## config.mk

```make
export PLATFORM = ihp-sg13g2
export DESIGN_NAME = pc_fetch_ctrl
export DESIGN_NICKNAME = d
export VERILOG_FILES = /design/src/rtl/pc_fetch_ctrl_pkg.sv /design/src/rtl/redir_target_calc.sv /design/src/rtl/pc_fetch_ctrl.sv
export SDC_FILE = /design/constraint.sdc
export NUM_CORES = 1
export LEC_CHECK = 0
export ABC_CLOCK_PERIOD_IN_PS = 3790
export BUFFER_PORTS_ARGS = -buffer_cell sg13g2_buf_2
export CAP_MARGIN = 5
export CORE_MARGIN = 25
export CORE_UTILIZATION = 58
export CTS_BUF_LIST = sg13g2_buf_16
export DETAILED_ROUTE_END_ITERATION = 7
export HOLD_SLACK_MARGIN = 0.06
export PLACE_DENSITY = 0.83
export SYNTH_ARGS = -nofsm -noshare
export SYNTH_HDL_FRONTEND = slang
export SYNTH_HIERARCHICAL = 1
export SYNTH_SLANG_ARGS = --single-unit
```

## constraint.sdc

```tcl
create_clock -name clk -period 3.79 [get_ports clk]
set_clock_uncertainty 0.2 [all_clocks]
set_input_delay 0.379 -clock clk [delete_from_list [all_inputs] [get_ports clk]]
set_output_delay 0.379 -clock clk [all_outputs]
set_load 0.02 [all_outputs]
```

## src/rtl/pc_fetch_ctrl_pkg.sv

```systemverilog
// Shared encodings for the instruction-fetch sequencer: NPCOp redirect codes
// and fetch FSM state codes.
package pc_fetch_ctrl_pkg;

    typedef enum logic [1:0] {
        NPC_PLUS4  = 2'd0,
        NPC_BRANCH = 2'd1,
        NPC_JUMP   = 2'd2,
        NPC_JR     = 2'd3
    } npc_op_e;

    typedef enum logic [1:0] {
        FS_REQ  = 2'd0,
        FS_HOLD = 2'd1,
        FS_ERR  = 2'd2
    } fetch_state_e;

endpackage

```

## src/rtl/redir_target_calc.sv

```systemverilog
// Combinational redirect-target computation from the NPCOp encoding; flags
// targets that are not word aligned.
module redir_target_calc
    import pc_fetch_ctrl_pkg::*;
(
    input  logic [1:0]  redir_op,
    input  logic [31:0] redir_pc,
    input  logic [25:0] redir_imm,
    input  logic [31:0] redir_rs,
    output logic [31:0] target,
    output logic        misaligned
);

    logic [31:0] p4;

    assign p4 = redir_pc + 32'd4;

    // NOTE: every output of a combinational block gets a default before the
    // case, so no path leaves it unassigned and no latch is inferred.
    always_comb begin
        target = p4;
        case (npc_op_e'(redir_op))
            NPC_PLUS4:  target = p4;
            NPC_BRANCH: target = p4 + {{14{redir_imm[15]}}, redir_imm[15:0], 2'b00};
            NPC_JUMP:   target = {p4[31:28], redir_imm, 2'b00};
            NPC_JR:     target = redir_rs;
            default:    target = p4;
        endcase
    end

    assign misaligned = |target[1:0];

endmodule

```

## src/rtl/pc_fetch_ctrl.sv

```systemverilog
// Multi-cycle fetch sequencer: owns the PC, handshakes with instruction memory,
// holds one instruction for decode and applies branch/jump/jr redirects.
module pc_fetch_ctrl
    import pc_fetch_ctrl_pkg::*;
#(
    parameter logic [31:0] RESET_PC = 32'h0000_3000,
    parameter int unsigned TIMEOUT  = 16,
    parameter int unsigned TO_W     = 16
) (
    input  logic        clk,
    input  logic        rst,
    output logic        imem_req,
    output logic [31:0] imem_addr,
    input  logic        imem_ready,
    input  logic [31:0] imem_rdata,
    output logic        inst_valid,
    output logic [31:0] inst,
    output logic [31:0] inst_pc,
    input  logic        inst_ack,
    input  logic        redir_valid,
    input  logic [1:0]  redir_op,
    input  logic [31:0] redir_pc,
    input  logic [25:0] redir_imm,
    input  logic [31:0] redir_rs,
    output logic        fetch_err
);

    localparam logic [TO_W-1:0] TO_LAST = TO_W'(TIMEOUT - 1);

    fetch_state_e    state, state_n;
    logic [31:0]     pc, pc_n;
    logic [31:0]     inst_q, inst_n;
    logic [31:0]     inst_pc_q, inst_pc_n;
    logic            pend, pend_n;
    logic [31:0]     pend_tgt, pend_tgt_n;
    logic [TO_W-1:0] to_cnt, to_cnt_n;

    logic [31:0]     target;
    logic            misaligned;

    redir_target_calc u_target (
        .redir_op   (redir_op),
        .redir_pc   (redir_pc),
        .redir_imm  (redir_imm),
        .redir_rs   (redir_rs),
        .target     (target),
        .misaligned (misaligned)
    );

    always_comb begin
        state_n    = state;
        pc_n       = pc;
        inst_n     = inst_q;
        inst_pc_n  = inst_pc_q;
        pend_n     = pend;
        pend_tgt_n = pend_tgt;
        to_cnt_n   = to_cnt;

        case (state)
            FS_REQ: begin
                if (redir_valid && misaligned) begin
                    state_n = FS_ERR;
                end else if (imem_ready) begin
                    to_cnt_n = '0;
                    pend_n   = 1'b0;
                    // A redirect seen this cycle or earlier makes the returned word stale.
                    if (redir_valid) begin
                        pc_n = target;
                    end else if (pend) begin
                        pc_n = pend_tgt;
                    end else begin
                        inst_n    = imem_rdata;
                        inst_pc_n = pc;
                        pc_n      = pc + 32'd4;
                        state_n   = FS_HOLD;
                    end
                end else begin
                    to_cnt_n = to_cnt + 1'b1;
                    if (redir_valid) begin
                        pend_n     = 1'b1;
                        pend_tgt_n = target;
                    end
                    if ((TIMEOUT != 0) && (to_cnt == TO_LAST)) begin
                        state_n = FS_ERR;
                    end
                end
            end
            FS_HOLD: begin
                if (redir_valid) begin
                    if (misaligned) begin
                        state_n = FS_ERR;
                    end else begin
                        pc_n    = target;
                        state_n = FS_REQ;
                    end
                end else if (inst_ack) begin
                    state_n = FS_REQ;
                end
            end
            default: ;
        endcase
    end

    // NOTE: sequential state uses non-blocking assignments so every register
    // samples its pre-edge inputs regardless of statement order.
    always_ff @(posedge clk) begin
        if (rst) begin
            state     <= FS_REQ;
            pc        <= RESET_PC;
            inst_q    <= '0;
            inst_pc_q <= '0;
            pend      <= 1'b0;
            pend_tgt  <= '0;
            to_cnt    <= '0;
        end else begin
            state     <= state_n;
            pc        <= pc_n;
            inst_q    <= inst_n;
            inst_pc_q <= inst_pc_n;
            pend      <= pend_n;
            pend_tgt  <= pend_tgt_n;
            to_cnt    <= to_cnt_n;
        end
    end

    assign imem_req   = (state == FS_REQ);
    assign imem_addr  = pc;
    assign inst_valid = (state == FS_HOLD);
    assign inst       = inst_q;
    assign inst_pc    = inst_pc_q;
    assign fetch_err  = (state == FS_ERR);

endmodule

```

== Yosys cells after proc, flatten, opt, wreduce, memory -nomap -nowiden ==
Index checks and enable logic that the tools add are counted.

* Add/subtract/negate cells: 4
* Eq/ne operators: 14
* Mux-type cells: 20
* Bitwise gates (word level): 4
* Reduce and logical (&&, ||, !) cells: 12

{| class="wikitable"
|+ Operators by type and width
! kind !! count
|-
| 32-bit 2-to-1 mux || 6
|-
| 32-bit case mux with 4 select lines || 1
|-
| 32-bit by 3-bit adder with 32-bit output, second input constant || 2
|-
| 32-bit case mux with 2 select lines || 1
|-
| 32-bit adder || 1
|-
| 16-bit by 1-bit adder with 16-bit output, second input constant || 1
|-
| 16-bit by 4-bit == test with 1-bit output, second input constant || 1
|-
| 16-bit 2-to-1 mux || 1
|-
| 2-bit 2-to-1 mux || 8
|-
| 5-bit AND reduction || 3
|-
| 4-bit by 3-bit != test with 1-bit output, second input constant || 2
|-
| 2-bit == test, second input constant || 3
|-
| 2-bit by 1-bit == test with 1-bit output, second input constant || 2
|-
| 2-bit logical NOT || 2
|-
| 2-bit by 1-bit != test with 1-bit output, second input constant || 2
|-
| 2-bit != test, second input constant || 2
|-
| 4-bit by 1-bit != test with 1-bit output, second input constant || 1
|-
| 1-bit NOT || 4
|-
| 2-bit case mux with 2 select lines || 1
|-
| 4-bit AND reduction || 1
|-
| 2-bit nonzero test || 2
|-
| 3-bit by 1-bit != test with 1-bit output, second input constant || 1
|-
| 3-bit AND reduction || 1
|-
| 1-bit 2-to-1 mux || 2
|-
| other kinds (3) || 3
|}

* Register bits: 147
* Input bits: 129
* Output and inout port bits: 99
* Logic and storage cells: 61

== Depth between registers and ports, before layout ==
Gate-level depths: netlist of the first run.

* Word-level depth: 7
* Gate-level depth with buffers: 23
* Gate-level depth less buffers: 16

== Hierarchy ==
Netlist of the first run, hierarchy kept.

{| class="wikitable"
|+ Modules (own cells, without submodules)
! module !! times used !! cells an instance !! area an instance (µm²) !! seq. area each (µm²)
|-
| pc_fetch_ctrl || 1 || 931 || 14237.3 || 7201.4
|-
| redir_target_calc || 1 || 567 || 5907.4 || 0.0
|}

== Worst setup path before layout of the first run ==
Ideal clock, no wire load.

* Kind: input-to-reg
* From: input port redir_pc[4]
* To: register pc[31] (netlist: imem_addr[31])
* Library setup time: 139 ps
* Data arrival time: 2858 ps
* Data required time: 3451 ps
* Setup slack: 594 ps
* Stages: 21
* Path buffers: 5
* Cells stage by stage: buf_8 -> and3_2 -> buf_8 -> nor4_2 -> a21oi_2 -> nor4_2 -> a221oi_1 -> or4_1 -> buf_4 -> a221oi_1 -> or3_1 -> buf_8 -> buf_16 -> a221oi_1 -> or3_1 -> nand3_1 -> inv_1 -> a21oi_1 -> nor4_1 -> mux2_1 -> nor4_1

* Word-level cells in the longest chain between the ends: 7
* Elaborated cells on any way between the ends: 9
* Classes of those cells: add/sub (2); mux (7)

{| class="wikitable"
|+ Ends and longest elaborated chain
! what !! line !! RTL
|-
| from (decl) || pc_fetch_ctrl.sv:22 || <nowiki>input logic [31:0] redir_pc,</nowiki>
|-
| 32-bit by 3-bit adder with 32-bit output (*) || redir_target_calc.sv:16 || <nowiki>assign p4 = redir_pc + 32'd4;</nowiki>
|-
| 32-bit adder || redir_target_calc.sv:24 || <nowiki>NPC_BRANCH: target = p4 + {{14{redir_imm[15]}}, redir_imm[15:0], 2'b00};</nowiki>
|-
| 32-bit case mux with 4 select lines (*) || redir_target_calc.sv:22 || <nowiki>case (npc_op_e'(redir_op))</nowiki>
|-
| via target[31] || pc_fetch_ctrl.sv:38 || <nowiki>logic [31:0] target;</nowiki>
|-
| 32-bit 2-to-1 mux || pc_fetch_ctrl.sv:67 || <nowiki>if (redir_valid) begin</nowiki>
|-
| 32-bit 2-to-1 mux || pc_fetch_ctrl.sv:63 || <nowiki>end else if (imem_ready) begin</nowiki>
|-
| 32-bit 2-to-1 mux || pc_fetch_ctrl.sv:61 || <nowiki>if (redir_valid && misaligned) begin</nowiki>
|-
| 32-bit case mux with 2 select lines (*) || pc_fetch_ctrl.sv:59 || <nowiki>case (state)</nowiki>
|-
| to (signal assigned) || pc_fetch_ctrl.sv:117 || <nowiki>pc <= pc_n;</nowiki>
|-
| to (decl) || pc_fetch_ctrl.sv:31 || <nowiki>logic [31:0] pc, pc_n;</nowiki>
|}

Mark *: on every way through the listed nets, which the timed path passes. The rest lies on a longest branch. The select of a mux whose other input is x is not followed.
A chain may end at the register's enable or synchronous reset.

== Worst setup path in the final report of the first run ==
* From: input port redir_pc[2]
* To: register pc[30] (netlist: imem_addr[30])

The elaborated chain is that of the path after synthesis.

==> results of run 1 <==
==> path summary, 6_finish.rpt <==
kind | endpoint | cells after the start | slack [ps] | from
worst max-delay path | imem_addr[30] | 16 | 380 | redir_pc[2]
worst min-delay path | pend_tgt[30] | 2 | 90 | pend_tgt[30]
worst max register to register | inst[4] | 9 | 1560 | state[0]
worst min register to register | pend_tgt[30] | 2 | 90 | pend_tgt[30]
==> what timing repair did <==
action,CTS,global route
setup buffers,0,0
hold buffers,24,1
endpoints found under the hold margin,24,1
==> stage by stage <==
stage                     total power (W)  setup WS, ps  hold WS, ps  cells
after global placement            0.00290           368         85.2   1862
after floorplan                   0.00272           594         75.6   1644
after detailed placement          0.00292           184         88.6   1862
after global routing              0.00567           158         67.9   1949
after CTS                         0.00549           484         62.3   1948
final                             0.00553           380         92.9   1949
==> worst min-delay path: stages (launching register included) <==
cell and delay (ps):
dfrbpq_1 170, nand2_1 30, a21oi_1 50
==> cell type report <==
type	instances	area, um2	area share (%)
clock inverter	13	70.8	0.277
timing repair buffer	385	3430	13.4
tie	147	1070	4.17
multi-input combinational	1162	11300	44.3
inverter	46	252	0.986
clock buffer	49	2220	8.69
sequential	147	7200	28.2
==> cells in the final DEF (no fill, tap or decap), drive strengths merged, types with 32 or more instances in the layout <==
cell type and instances:
a21oi 190, a221oi 34, and2 41, buf 409
dfrbpq 147, inv 59, mux2 35, nand2 306
nand3 37, nor2 89, nor3 35, nor4 32
o21ai 111, tiehi 147, xnor2 46
==> sequential cells by signal (all words and copies together) (netlist names) <==
signal	cells
imem_addr	32
inst	32
inst_pc	32
pend_tgt	32
to_cnt	16
state	2
pend	1
==> cells by family (layout without fill, tap and decap cells) <==
kind of cell	count (synthesis)	after routing	share of synthesized area [%]
simple gates	689	689	30.0
compound gates	372	372	18.3
buf+inv	188	493	7.96
flops	147	147	35.7
xor+xnor	65	65	4.68
mux	36	36	3.34
other cells	1	147	0.0360
==> metal layers <==
layer / global-route usage (%) / vias to the layer above / wire (um)
Metal5: 0 / - / 71
Metal1: - / 6040 / -
Metal4: 0.811 / 8 / 4020
Metal2: 31.8 / 5737 / 26600
Metal3: 19.7 / 590 / 24100
==> where the power goes <==
group,internal [W],switching (W),total [W]
Combinational,0.000265,0.000432,0.000697
Sequential,0.00221,0.0000547,0.00226
Clock,0.00188,0.000689,0.00257
Total,0.00435,0.00118,0.00553
==> results.toml, run 1 <==
[sta]
tns_ps = 0
rsz0062_at_grt = "no"
fin_crit_ps = 3410
finalHoldViolations = 0
worstMarginPinSlew_ps = 443
drv_fanout = 1
max_slew_margin_pct = 82.3
fmax_mhz = 293
period_share_pct = 90.0
slew_viol_final = 0
setup_viol = 0

[global_route]
grt-ovfl-total = 0
antenna_found_initial = 0
grt_max_degree = 17
grt_pass1_vias = 12032
grt_first_pass_wirelength_um = 83000
grt_usage_pct = 12.7

[die]
die_h_um = 236
row_count = 48
taps = 0
dieArea_um2 = 55900
coreArea_um2 = 33700
dieWidth_um = 236
io_pins = 228
initial_core_util_pct = 59.8

[setup_path]
cp_top_family = "compound AO/OA/AOI/OAI gates"
path_cells = "buf_2 -> nand3_1 -> buf_1 -> nor2_1 -> o21ai_1 -> o21ai_1 -> a221oi_1 -> or4_1 -> a221oi_1 -> nor2_1 -> a221oi_1 -> or3_1 -> nand3_1 -> a21o_1 -> a221oi_1 -> nor3_1"
crit_type = "in -> reg"
crit_top_cell = "a221oi_1"
slowest_stage = "a221oi_1"
crit_path_max_fanout = 8
critPathArrivalTime_ps = 3380
critPathRequiredTime_ps = 3760
max_stage_delay_ps = 310
end_kind = "register"
critPathLaunchType = "input pin"
critPathBufInv = 2

[outcome]
violations = "fanout limit"
status = "finished with violations"

[layout]
drive_above_1_share_pct = 15.1
finalNetCount = 2067
fin_util_pct = 75.9
area_growth_syn_to_layout_pct = 27.0
filler_cell_count = 1483
diodes = 0
final_area_um2 = 25600

[detailed_routing]
drt-wirelength-per-cell_um = 28.1
wirelength_um = 54700
drtIter0Drc = 1032
dr.pass1.iters = 5
num_vias = 12375
vias_per_cell = 6.35
drc_errors = 0
ant_nets = 0

[clocking]
numCtsBuffers = 49
path_clk_slew_ps = 20
insertion_delay_ps = 290
clkSinkCount = 147
ctsResizeCount = 0
cts_tree = "built"
ctsLongestPathBuffers = 3
h-tree-depth = 5
cts_root_buf = "buf_16"

[synth]
synth_top_area_cell = "dfrbpq_1"
synthesis.area_um2 = 20100
ys_types = 39
yosys.area.top_type_share_pct = 35.7
synth_common_cells = "306 x nand2_1, 188 x a21oi_1, 147 x dfrbpq_1"
ys_seq_area_share_pct = 35.7
ys_ff_latch = 147
yosysWarnings = 4
synth_area_leaders = "dfrbpq_1 36%, nand2_1 11%, a21oi_1 8.5%, o21ai_1 5.0%, buf_1 4.0%"
synth-main-ff-cell = "dfrbpq_1"
yosysMostFrequentCell = "nand2_1"
avgSynthCellArea_um2 = 13.4
synthCells = 1498

[power]
cellPowerDensity_nw_per_um2 = 216
vdd_drop_max_mv = 7.61
p_leak_nw = 684

[place]
gp_congestion = 0.596
portBuffers = 227
post_dp_cell_area_um2 = 22900
dp_hpwl_um = 39400

[run]
maxCapViolations = 0

[min_path]
min_path_type = "reg -> reg"
Power figures use the tool's default switching activity.
==> run 2, diff against run 1 <==
--- a/config.mk
+++ b/config.mk
@@ -5,7 +5,7 @@
 export SDC_FILE = /design/constraint.sdc
 export NUM_CORES = 1
 export LEC_CHECK = 0
-export ABC_CLOCK_PERIOD_IN_PS = 3790
+export ABC_CLOCK_PERIOD_IN_PS = 3310
 export BUFFER_PORTS_ARGS = -buffer_cell sg13g2_buf_2
 export CAP_MARGIN = 5
 export CORE_MARGIN = 25
==> constraint.sdc (replaced) <==
create_clock -name clk -period 3.31 [get_ports clk]
set_clock_uncertainty 0.2 [all_clocks]
set_input_delay 0.1655 -clock clk [delete_from_list [all_inputs] [get_ports clk]]
set_output_delay 0.1655 -clock clk [all_outputs]
set_load 0.02 [all_outputs]
==> results.toml, run 2 (synthesized netlist as in run 1, its figures left out) <==
[detailed_routing]
wirelength_um = 54500
drt-wirelength-per-cell_um = 27.6
ant_nets = 0
drtIter0Drc = 1028
vias_per_cell = 6.40
drc_errors = 0
num_vias = 12644
wl_metal4_um = 4050
metal3_length_um = 24200
wl_metal2_um = 26100
dr.pass1.iters = 5

[global_route]
gr-usage-metal3_pct = 19.8
use_metal2_pct = 31.4
antenna_found_initial = 0
grt_usage_pct = 12.7
grt_pass1_vias = 12197
grt_first_pass_wirelength_um = 83500
metal4_usage_pct = 0.889
grt-ovfl-total = 0
grt_max_degree = 17
busiest_layer = "Metal2"

[power]
power.total_w = 0.00635
cellPowerDensity_nw_per_um2 = 245
vdd_drop_max_mv = 6.32
p_leak_nw = 685

[place]
dp.cells = 1873
gp_congestion = 0.595
dp_hpwl_um = 39600
dp_slack_ps = 42.3
portBuffers = 227

[layout]
fin_util_pct = 76.9
drive_above_1_share_pct = 14.8
final_cell_mix = "306 x nand2_1, 227 x buf_2, 188 x a21oi_1, 147 x dfrbpq_1, 147 x tiehi"
finalNetCount = 2093
filler_cell_count = 1410
final_common_cell = "nand2_1"
area_growth_syn_to_layout_pct = 28.6
fin_cells = 1976

[sta]
setup_viol = 0
fmax_mhz = 326
fin_crit_ps = 3070
setup_slack_ps = 239
slew_viol_final = 0
tns_ps = 0
drv_fanout = 1
worstMarginPinSlew_ps = 575
rsz0062_at_grt = "no"
finalHoldViolations = 0
max_slew_margin_pct = 77.1
period_share_pct = 92.8

[min_path]
min_path_type = "in -> reg"

[die]
dieWidth_um = 236
dieArea_um2 = 55900
initial_core_util_pct = 59.8
die_h_um = 236
coreArea_um2 = 33700
taps = 0
row_count = 48
io_pins = 228

[clocking]
cts_tree = "built"
ctsResizeCount = 0
path_clk_slew_ps = 20
h-tree-depth = 5
insertion_delay_ps = 280
cts_root_buf = "buf_16"
clkSinkCount = 147
ctsLongestPathBuffers = 3
numCtsBuffers = 49

[setup_path]
crit_path_max_fanout = 8
critPathArrivalTime_ps = 3010
critPathRequiredTime_ps = 3240
end_kind = "register"
crit_type = "in -> reg"
critPathLaunchType = "input pin"

[outcome]
violations = "fanout limit"
status = "finished with violations"

[run]
maxCapViolations = 0
[run 2: worst max-delay path, cell delays in order]
cell and delay [ps]:
buf_2 90, nand3_1 160, buf_1 200, buf_1 120
nor4_1 190, nor3_1 140, nor3_1 120, a221oi_1 120
or4_1 280, a221oi_1 210, or3_1 220, a21o_1 160
nand2_1 60, a221oi_1 290, a21o_1 210, o21ai_1 80
a221oi_1 170
[run 2: routing by layer]
| metal | up-vias | share of wire (%) |
|---|---|---|
| Metal1 | 6079 | - |
| Metal2 | 5868 | 48 |
| Metal3 | 675 | 44 |
| Metal4 | 22 | 7.4 |
| Metal5 | - | 0.15 |
[run 2: power by group]
group          total (W)  internal [W]  switching [W]
Combinational   0.000810      0.000316       0.000493
Clock            0.00295       0.00215       0.000799
Sequential       0.00259       0.00252      0.0000660
[run 2: final timing paths]
| check | from | endpoint | slack, ps | cells past startpoint |
|---|---|---|---|---|
| setup / recovery | redir_pc[2] | imem_addr[23] | 240 | 17 |
| hold / removal | redir_rs[2] | pend_tgt[2] | 90 | 6 |
| setup reg to reg | state[1] | inst_pc[20] | 1240 | 8 |
| hold reg to reg | pend_tgt[4] | pend_tgt[4] | 100 | 2 |
[run 2: cell type report]
class	count	area, um2	area share (%)
diodes	1	5.44	0.0210
inverters	46	252	0.973
multi-input cells	1162	11300	43.7
tie cells	147	1070	4.12
clock inverters	13	70.8	0.273
clock buffers	49	2220	8.58
flip-flops and latches	147	7200	27.8
repair buffers	411	3760	14.5
[run 2: metrics by stage]
| step | instance area, um2 | hold slack [ps] |
|---|---|---|
| floorplan | 21200 | 71.3 |
| global placement | 23000 | 81.2 |
| detailed placement | 23000 | 88.4 |
| CTS | 25900 | 61.0 |
| global route | 25900 | 84.4 |
| finish | 25900 | 86.0 |
[run 2: what timing repair did]
action / CTS / global route
hold buffers: 40 / 0
hold endpoints to repair: 39 / 0
setup buffers: 0 / 0
==> run 3, diff against run 2 <==
--- a/config.mk
+++ b/config.mk
@@ -7,10 +7,9 @@
 export LEC_CHECK = 0
 export ABC_CLOCK_PERIOD_IN_PS = 3310
 export BUFFER_PORTS_ARGS = -buffer_cell sg13g2_buf_2
-export CAP_MARGIN = 5
+export CAP_MARGIN = 20
 export CORE_MARGIN = 25
 export CORE_UTILIZATION = 58
-export CTS_BUF_LIST = sg13g2_buf_16
 export DETAILED_ROUTE_END_ITERATION = 7
 export HOLD_SLACK_MARGIN = 0.06
 export PLACE_DENSITY = 0.83
==> results.toml, run 3 (synthesized netlist as in run 1, its figures left out) <==
[outcome]
status = "finished with violations"
violations = "fanout limit"

[die]
row_count = 48
initial_core_util_pct = 59.8
io_pins = 228
taps = 0
die_h_um = 236
coreArea_um2 = 33700
dieArea_um2 = 55900
dieWidth_um = 236

[global_route]
metal4_usage_pct = 0.936
grt_max_degree = 17
grt_pass1_vias = 12331
antenna_found_initial = 0
gr-usage-metal3_pct = 19.5
use_metal2_pct = 31.6
grt_first_pass_wirelength_um = 83200
grt-ovfl-total = 0
busiest_layer = "Metal2"
grt_usage_pct = 12.7

[setup_path]
r2r_start = "state[1]"
critPathLaunch = "redir_pc[4]"
critPathArrivalTime_ps = 3070
r2r_cells = 8
critPathRequiredTime_ps = 3350
crit_type = "in -> reg"
end_kind = "register"
critPathLaunchType = "input pin"
crit_path_max_fanout = 8

[sta]
setup_viol = 0
setup_slack_ps = 275
period_share_pct = 91.7
drv_fanout = 1
max_slew_margin_pct = 78.3
fin_crit_ps = 3030
finalHoldViolations = 0
fmax_mhz = 329
worstMarginPinSlew_ps = 544
tns_ps = 0
slew_viol_final = 0
rsz0062_at_grt = "no"

[clocking]
path_clk_slew_ps = 30
post-cts-setup-buffers = 0
clkSinkCount = 147
h-tree-depth = 5
cts_root_buf = "buf_8"
ctsLongestPathBuffers = 3
numCtsBuffers = 49
insertion_delay_ps = 380
cts_tree = "built"

[place]
gp_congestion = 0.595
portBuffers = 227
dp.cells = 1873
dp_hpwl_um = 39600
dp_slack_ps = 42.3

[detailed_routing]
drc_errors = 0
ant_nets = 0
drt-wirelength-per-cell_um = 27.1
wirelength_um = 54500
num_vias = 12654
vias_per_cell = 6.30
drtIter0Drc = 1001
dr.pass1.iters = 5

[power]
power.total_w = 0.00553
p_leak_nw = 683
cellPowerDensity_nw_per_um2 = 215
vdd_drop_max_mv = 6.38

[layout]
final_common_cell = "nand2_1"
final_cell_mix = "306 x nand2_1, 228 x buf_2, 188 x a21oi_1, 147 x dfrbpq_1, 147 x tiehi"
area_growth_syn_to_layout_pct = 27.8
finalNetCount = 2127
drive_above_1_share_pct = 14.7
fin_cells = 2009
diodes = 0

[run]
maxCapViolations = 0

[min_path]
hp-start = "redir_rs[13]"
whs_path_depth = 6
min_path_type = "in -> reg"
-- run 3: metal layers --
layer	up-vias	routed length, um
Metal1	6138	-
Metal2	5898	26600
Metal3	604	24000
Metal4	14	3850
Metal5	-	80
-- run 3: worst paths after layout --
path	end	slack, ps
setup reg to reg	inst[0]	1240
hold reg to reg	pend_tgt[19]	100
setup / recovery	pend_tgt[22]	280
hold / removal	pend_tgt[13]	70
-- run 3: final cells by class --
class / count / area [um2]
multi-input combinational: 1162 / 11300
fill: 1433 / 7960
sequential: 147 / 7200
timing repair buffer: 445 / 4310
clock buffer: 49 / 1500
tie: 147 / 1070
inverter: 46 / 252
clock inverter: 13 / 70.8
-- run 3: stage by stage --
stage,instance area [um2],util (%),hold slack (ps)
after global placement,23000,68.1,81.2
final,25700,76.4,69.9
after CTS,25700,76.4,62.6
after global routing,25700,76.4,74.2
after floorplan,21200,-,71.3
after detailed placement,23000,68.1,88.4
-- run 3: worst max-delay path: stages --
cell and delay (ps):
buf_2 100, nand3_1 160, buf_2 170, buf_1 100
nor4_1 190, nor3_1 140, nor3_1 120, a221oi_1 120
or4_1 280, a221oi_1 210, or3_2 190, buf_1 150
a22oi_1 110, o21ai_1 120, and4_1 210, dlygate4sd3_1 400
nand2_1 50, a21oi_1 80
-- run 3: what timing repair did --
action | 4_1_cts | 5_1_grt
hold endpoints to repair | 74 | 0
setup endpoints to repair | 0 | 1
hold buffers | 74 | 0
resized for setup | 0 | 2
-- run 3: where the power goes --
group / total (W) / switching, W / internal, W
Clock: 0.00210 / 0.000660 / 0.00144
Combinational: 0.000843 / 0.000500 / 0.000342
Sequential: 0.00258 / 0.0000632 / 0.00252
